===== src/rtl/fetch_controller.sv =====
// fetch_controller: instruction-fetch sequencer for the ARM9TDMI fetch stage.
//
// Issues word-aligned requests over a single-outstanding req/ack handshake and
// buffers returned words in a QDEPTH-entry prefetch queue. The queue head goes to
// decode as IR/PC_OUT with FETCH_EN. A taken branch flushes the queue and redirects
// fetch. A request already on the bus is allowed to finish, and its data is dropped.
//
// Parameters:
//   RESET_VECTOR  first fetch address after reset (bits [1:0] ignored)
//   QDEPTH        prefetch queue entries, power of 2 in 2..8
// Ports:
//   CLK, RESET_N            clock, asynchronous active-low reset
//   IMEM_REQ/IMEM_ADDR      fetch request and word address (held until IMEM_ACK)
//   IMEM_ACK/IMEM_RDATA     request completion and returned instruction word
//   DEC_READY               decode consumes IR this cycle when FETCH_EN=1
//   FETCH_EN/IR/PC_OUT      queue head valid, instruction, and its address
//   BR_TAKEN/BR_TARGET      single-cycle redirect pulse and target address
//   STALL_CNT               decode-starved cycle counter (only with FETCH_PERF_CNT_EN)
// Optional feature macro: FETCH_PERF_CNT_EN
module fetch_controller #(
    parameter logic [31:0] RESET_VECTOR = 32'h0000_0000,
    parameter int unsigned QDEPTH       = 2
) (
    input  logic        CLK,
    input  logic        RESET_N,
    output logic        IMEM_REQ,
    output logic [31:0] IMEM_ADDR,
    input  logic        IMEM_ACK,
    input  logic [31:0] IMEM_RDATA,
    input  logic        DEC_READY,
    output logic        FETCH_EN,
    output logic [31:0] IR,
    output logic [31:0] PC_OUT,
    input  logic        BR_TAKEN,
    input  logic [31:0] BR_TARGET
`ifdef FETCH_PERF_CNT_EN
    ,
    output logic [31:0] STALL_CNT
`endif
);

    localparam int unsigned PW = $clog2(QDEPTH);
    localparam int unsigned CW = PW + 1;
    localparam logic [CW-1:0] DEPTH_C = CW'(QDEPTH);
    localparam logic [31:0] RV_ALIGNED = RESET_VECTOR & 32'hFFFF_FFFC;

    typedef enum logic [1:0] {StIdle, StReq, StHold, StFlush} state_e;

    state_e        state_q;
    logic [CW-1:0] count_q, count_d, left;
    logic [PW-1:0] rd_ptr_q, rd_ptr_d, wr_ptr_q, wr_ptr_d;
    logic [31:0]   tgt_q;
    logic [31:0]   mem_addr_q [QDEPTH];
    logic [31:0]   mem_data_q [QDEPTH];
    logic          push, pop;
    logic [31:0]   br_addr, head_pc_d, head_ir_d;

    always_comb begin
        // Data is only kept when acked in REQ; FLUSH and same-cycle branches drop it.
        push     = IMEM_ACK & (state_q == StReq) & ~BR_TAKEN;
        pop      = FETCH_EN & DEC_READY & ~BR_TAKEN;
        br_addr  = BR_TARGET & 32'hFFFF_FFFC;
        left     = count_q - CW'(pop);
        count_d  = BR_TAKEN ? '0 : left + CW'(push);
        rd_ptr_d = BR_TAKEN ? '0 : rd_ptr_q + PW'(pop);
        wr_ptr_d = BR_TAKEN ? '0 : wr_ptr_q + PW'(push);
        head_pc_d = '0;
        head_ir_d = '0;
        if (count_d != '0) begin
            if (left == '0) begin
                // Queue empties before the push: the incoming word becomes the head.
                head_pc_d = IMEM_ADDR;
                head_ir_d = IMEM_RDATA;
            end else begin
                head_pc_d = mem_addr_q[rd_ptr_d];
                head_ir_d = mem_data_q[rd_ptr_d];
            end
        end
    end

    // Queue storage needs no reset; validity is tracked by count_q.
    always_ff @(posedge CLK) begin
        if (push) begin
            mem_addr_q[wr_ptr_q] <= IMEM_ADDR;
            mem_data_q[wr_ptr_q] <= IMEM_RDATA;
        end
    end

    always_ff @(posedge CLK or negedge RESET_N) begin
        if (!RESET_N) begin
            state_q   <= StIdle;
            IMEM_REQ  <= 1'b0;
            IMEM_ADDR <= RV_ALIGNED;
            tgt_q     <= '0;
            count_q   <= '0;
            rd_ptr_q  <= '0;
            wr_ptr_q  <= '0;
            FETCH_EN  <= 1'b0;
            IR        <= '0;
            PC_OUT    <= '0;
        end else begin
            count_q  <= count_d;
            rd_ptr_q <= rd_ptr_d;
            wr_ptr_q <= wr_ptr_d;
            FETCH_EN <= (count_d != '0);
            IR       <= head_ir_d;
            PC_OUT   <= head_pc_d;
            unique case (state_q)
                StIdle: begin
                    if (BR_TAKEN) IMEM_ADDR <= br_addr;
                    state_q  <= StReq;
                    IMEM_REQ <= 1'b1;
                end
                StReq: begin
                    if (BR_TAKEN) begin
                        if (IMEM_ACK) begin
                            IMEM_ADDR <= br_addr;
                        end else begin
                            // Request cannot be withdrawn: finish it, then redirect.
                            tgt_q   <= br_addr;
                            state_q <= StFlush;
                        end
                    end else if (IMEM_ACK) begin
                        IMEM_ADDR <= IMEM_ADDR + 32'd4;
                        if (count_d == DEPTH_C) begin
                            state_q  <= StHold;
                            IMEM_REQ <= 1'b0;
                        end
                    end
                end
                StHold: begin
                    if (BR_TAKEN) begin
                        IMEM_ADDR <= br_addr;
                        state_q   <= StReq;
                        IMEM_REQ  <= 1'b1;
                    end else if (count_q < DEPTH_C) begin
                        state_q  <= StReq;
                        IMEM_REQ <= 1'b1;
                    end
                end
                StFlush: begin
                    if (IMEM_ACK) begin
                        IMEM_ADDR <= BR_TAKEN ? br_addr : tgt_q;
                        state_q   <= StReq;
                    end else if (BR_TAKEN) begin
                        tgt_q <= br_addr;
                    end
                end
            endcase
        end
    end

`ifdef FETCH_PERF_CNT_EN
    always_ff @(posedge CLK or negedge RESET_N) begin
        if (!RESET_N) begin
            STALL_CNT <= '0;
        end else if (DEC_READY && !FETCH_EN && (STALL_CNT != 32'hFFFF_FFFF)) begin
            STALL_CNT <= STALL_CNT + 32'd1;
        end
    end
`endif

endmodule

===== config.mk =====
export PLATFORM = asap7
export DESIGN_NAME = fetch_controller
export DESIGN_NICKNAME = d
export VERILOG_FILES = /design/src/rtl/fetch_controller.sv
export SDC_FILE = /design/constraint.sdc
export NUM_CORES = 1
export LEC_CHECK = 0
export BUFFER_PORTS_ARGS = -buffer_cell BUFx4_ASAP7_75t_R
export CAP_MARGIN = 20
export CORE_MARGIN = 1
export CORE_UTILIZATION = 55
export CORNER = TC
export DETAILED_ROUTE_END_ITERATION = 10
export GPL_TIMING_DRIVEN = 0
export PLACE_DENSITY = 0.77
export SYNTH_ARGS = -nofsm -noshare
export SYNTH_HDL_FRONTEND = slang
export SYNTH_SLANG_ARGS = --single-unit
export TNS_END_PERCENT = 100

===== constraint.sdc =====
# times in ps, capacitances in fF
create_clock -name CLK -period 410 [get_ports CLK]
set_input_delay 20.5 -clock CLK [delete_from_list [all_inputs] [get_ports CLK]]
set_output_delay 20.5 -clock CLK [all_outputs]
set_load 1 [all_outputs]

Yosys cells after proc, flatten, opt, wreduce, memory -nomap -nowiden

Memory sizes are Yosys's and may differ from the RTL's.
Cells that the tools add are included.

Flip-flop bits (word level): 136
Bits in writable memories: 128
Output and inout port bits: 98
Memories: 2

Add/sub/neg operators: 5
Magnitude comparators: 1
Eq/ne operators: 16
Multiplexer cells: 34
Bitwise operators: 5
Reduce and logical (&&, ||, !) cells: 10

Memories:

| memory     | words | width | rd ports | clocked after Yosys merged registers in | wr ports | RTL line | text |
|---|---|---|---|---|---|---|---|
| mem_addr_q | 2     | 32    | 1        | 0                                       | 1        | 53       | `logic [31:0] mem_addr_q [QDEPTH];` |
| mem_data_q | 2     | 32    | 1        | 0                                       | 1        | 54       | `logic [31:0] mem_data_q [QDEPTH];` |

Operators with widths:

| cell                                                                     | number |
|---|---|
| 32-bit 2-to-1 mux                                                        | 13 |
| 32-bit one-hot mux with 3 select lines                                   | 1 |
| 32-bit one-hot mux with 2 select lines                                   | 1 |
| 32-bit by 3-bit adder with 32-bit output (second input constant)         | 1 |
| 2-bit 2-to-1 mux                                                         | 8 |
| 2-bit inequality test (second input constant)                            | 6 |
| 5-bit AND reduction                                                      | 2 |
| 1-bit 2-to-1 mux                                                         | 9 |
| 3-bit inequality test (second input constant)                            | 3 |
| 2-bit one-hot mux with 4 select lines                                    | 1 |
| 2-bit == test (second input constant)                                    | 3 |
| 1-bit bitwise AND                                                        | 4 |
| 2-bit logical NOT                                                        | 2 |
| 2-bit by 1-bit inequality test with 1-bit output (second input constant) | 2 |
| 4-bit AND reduction                                                      | 1 |
| 2-bit nonzero test                                                       | 2 |
| 3-bit by 2-bit inequality test with 1-bit output (second input constant) | 1 |
| 1-bit one-hot mux with 3 select lines                                    | 1 |
| 3-bit AND reduction                                                      | 1 |
| 3-bit nonzero test                                                       | 1 |
| 1-bit adder                                                              | 2 |
| 2-bit by 1-bit adder with 2-bit output                                   | 1 |
| 2-bit by 1-bit == test with 1-bit output (second input constant)         | 1 |
| 2-bit less-than comparator (second input constant)                       | 1 |
| 3 further kinds                                                          | 3 |

Depth between registers and ports, before layout

Word-level depth: 10
Depth in mapped cells: 8

Least setup slack after synthesis

OpenSTA, ideal clock, no wires.

Kind: register to register
Start: register IMEM_ADDR[7]
End: register IMEM_ADDR[19]
Library setup time: 28.5 ps
Arrival: 284.6 ps
Path slack: 96.9 ps
Stages on the path, launching flop included: 8
Clock period less this slack: 313.1 ps
Cells stage by stage: DFFASRHQNx1 > BUFx6f > OR4x1 > OR4x1 > BUFx6f > OR4x1 > OA211x2 > OAI21x1

Word-level cells in the longest chain between the ends: 4

RTL lines:

| what                                     | RTL line | text |
|---|---|---|
| start, declared                          | 27       | `output logic [31:0] IMEM_ADDR,` |
| start signal, assigned                   | 110      | `if (BR_TAKEN) IMEM_ADDR <= br_addr;` |
| start signal, assigned                   | 117      | `IMEM_ADDR <= br_addr;` |
| start signal, assigned                   | 124      | `IMEM_ADDR <= IMEM_ADDR + 32'd4;` |
| 32-bit by 3-bit adder with 32-bit output | 124      |  |
| 32-bit 2-to-1 mux                        | 123      | `end else if (IMEM_ACK) begin` |
| 32-bit 2-to-1 mux                        | 115      | `if (BR_TAKEN) begin` |
| 32-bit one-hot mux with 3 select lines   | 108      | `unique case (state_q)` |

Every way passes these cells. The select of a mux whose other input is x is not followed.
A chain may end at the register's enable or synchronous reset.

Worst setup path after layout

Start: register state_q[0]
End: register PC_OUT[23]

Word-level cells in the longest chain between the ends: 7

RTL lines:

| what                                     | RTL line | text |
|---|---|---|
| start, declared                          | 49       | `state_e state_q;` |
| start signal, assigned                   | 91       | `state_q <= StIdle;` |
| start signal, assigned                   | 111      | `state_q <= StReq;` |
| start signal, assigned                   | 121      | `state_q <= StFlush;` |
| 2-bit by 1-bit == test with 1-bit output | 60       | `push = IMEM_ACK & (state_q == StReq) & ~BR_TAKEN;` |
| 1-bit bitwise AND (2 in a row)           | 60       |  |
| 2-bit by 1-bit adder with 2-bit output   | 64       | `count_d = BR_TAKEN ? '0 : left + CW'(push);` |
| 2-bit 2-to-1 mux                         | 64       |  |
| 2-bit nonzero test                       | 69       | `if (count_d != '0) begin` |
| 32-bit 2-to-1 mux                        | 69       |  |
| net head_pc_d[23]                        | 56       | `logic [31:0] br_addr, head_pc_d, head_ir_d;` |
| end signal, assigned                     | 107      | `PC_OUT <= head_pc_d;` |
| end, declared                            | 33       | `output logic [31:0] PC_OUT,` |

The timed path passes the listed nets, and every way through them passes these cells.

==> qor.csv <==
stage,metric,value,unit
synth,ys.flop_type,DFFASRHQNx1,
route,drc,0,
worst_hold_path,holdPathEnd,mem_data_q[0][31]$_DFFE_PP_,
placed_design,gp_congestion,0.575,
pwr,switching_share,0.300,
placed_design,dp_hpwl,2920,µm
sta,finalMaxSlewViolations,0,
worst_setup_path,max_stage_delay,55,ps
pwr,power.leakage,0.193,µW
sta,holdWs,6.16,ps
global_routing,grt_use_total,0.129,
worst_hold_path,hold_start,IMEM_RDATA[31],
floorplan,dieArea,417,µm²
cells_and_area,syn2layout_area_growth,30.4,%
placed_design,dp_slack,57.0,ps
worst_setup_path,arrival,439,ps
worst_hold_path,min_path_cells,5,
pwr,peakVddDrop,3.31,mV
clock_tree,cts-buffers-inserted,31,
floorplan,ios,167,
sta,setup_violations,0,
cells_and_area,fillerInstances,1572,
synth,yosys.area.top_type,DFFASRHQNx1,
worst_setup_path,rr_endpoint,PC_OUT[23]$_DFF_PN0_,
pwr,total_power,2560,µW
floorplan,start_util,0.562,
pwr,clockPowerShare,0.243,
clock_tree,clk_latency,103,ps
worst_setup_path,crit_type,reg -> reg,
clock_tree,cts-resized-gates,0,
worst_setup_path,worstPathCellList,"BUFx3, NOR2x1, AND3x1, OR4x1, AND4x1, BUFx2, BUFx2, OA21x2",
route,drt_pre_antenna_iters,4,
worst_setup_path,cp.required,493,ps
cells_and_area,drive_gt1_frac,0.476,
global_routing,grt_pass1_vias,13693,
worst_setup_path,crit_fanout,10,
sta,hold_viol,0,
clock_tree,cts.reportedPaths.clkPinSlew,16,ps
pwr,power_density,10500,nW/µm²
synth,synth_warnings,1,
sta,max_clock_freq,2810,MHz
synth,ys_seq_elements,264,
route,wl_per_cell,2.13,µm
worst_hold_path,worstHoldPathType,in -> reg,
global_routing,grt-ovfl-total,0,
synth,ys_async_sr_fraction,0.515,
worst_setup_path,crit_top_cell,BUFx2,
synth,synth_area_per_cell,0.142,µm²
sta,rsz0062_at_grt,no,
cells_and_area,final_cell_area,243,µm²
placed_design,port_buffers,164,
synth,synth_seq_area_share,0.477,
sta,min_period,356,ps
sta,setup-tns-final,0,ps
floorplan,die_x,20.4,µm
global_routing,grt_start_max_net_pins,50,
sta,tightestPinTransition,230,ps
floorplan,core_area,332,µm²
pwr,internal_power,1790,µW
synth,ys_top_cells_by_area,"DFFASRHQNx1 28%, DFFHQNx1 20%, OA21x2 12%",
floorplan,row_count,67,
sta,fin_worst_skew,8.06,ps
pwr,p_comb_frac,0.321,
worst_setup_path,reg2reg_depth,8,
pwr,pwr-share-seq,0.437,
synth,synthCells,1313,
route,postRouteAntennaNets,0,
route,drt_wl_total,4470,µm
pwr,netSwitchingPower,769,µW
global_routing,grt_pass1_wl,7000,µm
clock_tree,htreeDepth,1,
synth,syn-cell-area,187,µm²
route,first_iter_violations,340,
worst_setup_path,r2r_slack,54,ps
floorplan,die-height,20.4,µm
clock_tree,cts.sinks,264,
cells_and_area,num_antenna_cells,0,
clock_tree,ctsRootBufferMaster,BUFx4,
worst_setup_path,cp-end-kind,register,
placed_design,place_area,214,µm²
synth,synthDistinctLibCells,31,
synth,synth_top_area_share,0.276,
worst_setup_path,slowest_stage,DFFASRHQNx1,
worst_setup_path,setup.worst_path.start_class,register,
sta,period_share,0.867,
sta,max_slew_margin,0.282,
clock_tree,cts_tree,done,
sta,fin_ws,54.4,ps
route,vias,14652,
run_status,status,finished clean,
route,vias_per_cell,6.98,
clock_tree,clk_path_buf_depth,3,
worst_setup_path,timing.rr.start,state_q[0]$_DFFE_PN0P_,
cells_and_area,layout.nets,2009,
run,cap_violations,0,
cell type report:
| type | instances | area, µm² | area share |
|---|---|---|---|
| plain buffers | 102 | 7.61 | 0.0313 |
| repair buffers | 459 | 39.0 | 0.160 |
| flip-flops and latches | 264 | 88.9 | 0.365 |
| well taps | 134 | 3.91 | 0.0161 |
| tie cells | 136 | 5.95 | 0.0245 |
| clock buffers | 56 | 7.92 | 0.0325 |
| multi-input cells | 819 | 84.4 | 0.347 |
| inverters | 127 | 5.55 | 0.0228 |
| clock inverters | 1 | 0.0729 | 0.000300 |
synthesized netlist by cell type, types with 6 or more instances:
cell type / n
OAI21x1: 9
AND2x2: 74
NAND2x1: 75
OR4x1: 23
DFFASRHQNx1: 136
OA211x2: 15
OA21x2: 216
INVx1: 127
OAI22x1: 16
BUFx2: 98
DFFHQNx1: 128
AND3x1: 6
NOR2x1: 119
AOI21x1: 7
AOI22x1: 7
AOI211x1: 66
AO21x1: 118
OR3x1: 39
repair_timing:
action / 4_1_cts / 5_1_grt
hold buffers: 288 / 5
endpoints found under the hold margin: 252 / 5
endpoints found under the setup margin: 0 / 0
setup buffers: 0 / 0
placed cells by master (no fill, tap or decap):
| master | instances |
|---|---|
| AND2x2 | 74 |
| AND3x1 | 6 |
| AND4x1 | 3 |
| AO21x1 | 118 |
| AO221x1 | 4 |
| AO22x1 | 5 |
| AOI211x1 | 66 |
| AOI21x1 | 7 |
| AOI22x1 | 7 |
| BUFx10 | 3 |
| BUFx2 | 403 |
| BUFx24 | 2 |
| BUFx3 | 2 |
| BUFx4 | 167 |
| BUFx4f | 9 |
| BUFx6f | 2 |
| BUFx8 | 29 |
| DFFASRHQNx1 | 136 |
| DFFHQNx1 | 128 |
| INVx1 | 127 |
| INVx3 | 1 |
| NAND2x1 | 75 |
| NAND3x1 | 1 |
| NOR2x1 | 119 |
| NOR3x1 | 2 |
| OA211x2 | 15 |
| OA21x2 | 216 |
| OA22x2 | 4 |
| OA31x2 | 1 |
| OAI21x1 | 9 |
| OAI22x1 | 16 |
| OR2x2 | 5 |
| OR3x1 | 39 |
| OR4x1 | 23 |
| OR5x1 | 2 |
| TIEHIx1 | 136 |
| XNOR2x2 | 2 |
power by group through the flow:
stage / registers [µW] / logic (µW) / clock network (µW)
2_1_floorplan: 1120 / 559 / 0
3_3_place_gp: 1130 / 718 / 0
3_5_place_dp: 1130 / 727 / 0
4_1_cts: 1120 / 812 / 621
5_1_grt: 1130 / 858 / 649
6_report: 1120 / 820 / 621
kinds of logic (layout without fill, tap and decap cells):
logic type	count (synthesis)	after routing	synth area share
DFF	264	264	0.477
buffers and inverters	229	745	0.0706
AOI/OAI and AO/OA	468	468	0.284
and+or+nand+nor	349	349	0.167
xor gates and xnor gates	2	2	0.00172
other	1	136	0.000235
how the worst max path moves through the flow:
stage                                            to  slack [ps]                startpoint  depth (start not counted)
after floorplan           IMEM_ADDR[19]$_DFFE_PN0P_          97  IMEM_ADDR[7]$_DFFE_PN0P_                          7
after global placement              IR[4]$_DFF_PN0_          61    state_q[0]$_DFFE_PN0P_                          8
after detailed placement       PC_OUT[23]$_DFF_PN0_          57    state_q[0]$_DFFE_PN0P_                          8
after CTS                      PC_OUT[23]$_DFF_PN0_          51    state_q[0]$_DFFE_PN0P_                          8
after global routing           PC_OUT[25]$_DFF_PN0_          42    state_q[0]$_DFFE_PN0P_                          8
final                          PC_OUT[23]$_DFF_PN0_          54    state_q[0]$_DFFE_PN0P_                          8
metal layers:
layer  vias up  wire length (µm)  part of all wire  GRT usage
M4         140               521              0.12     0.0266
M7           -                 0                 0          0
M6           0                 2           0.00045          0
M1        5545                 -                 -          -
M3         978              2260              0.51      0.276
M2        7987              1550              0.35      0.301
M5           2               139             0.031     0.0252
per-stage QoR:
stage / util / instances
after floorplan: - / 1448
after global placement: 0.642 / 1746
after detailed placement: 0.644 / 1748
after CTS: 0.731 / 2093
after global routing: 0.733 / 2098
final: 0.733 / 2098
critical path, delay by kind of cell, from the launching register on:
kind	cells	cell delay, ps
buffers and inverters	3	111
AOI/OAI and AO/OA	1	29
DFF	1	55
and+or+nand+nor	4	134
state kept, by name, summed over array words and instances (netlist names):
register / cells
mem_data_q: 64
IMEM_REQ: 1
wr_ptr_q: 1
mem_addr_q: 64
IMEM_ADDR: 32
state_q: 2
PC_OUT: 32
rd_ptr_q: 1
IR: 32
count_q: 2
tgt_q: 32
FETCH_EN: 1
No activity file was read; power rests on OpenSTA's default activity.
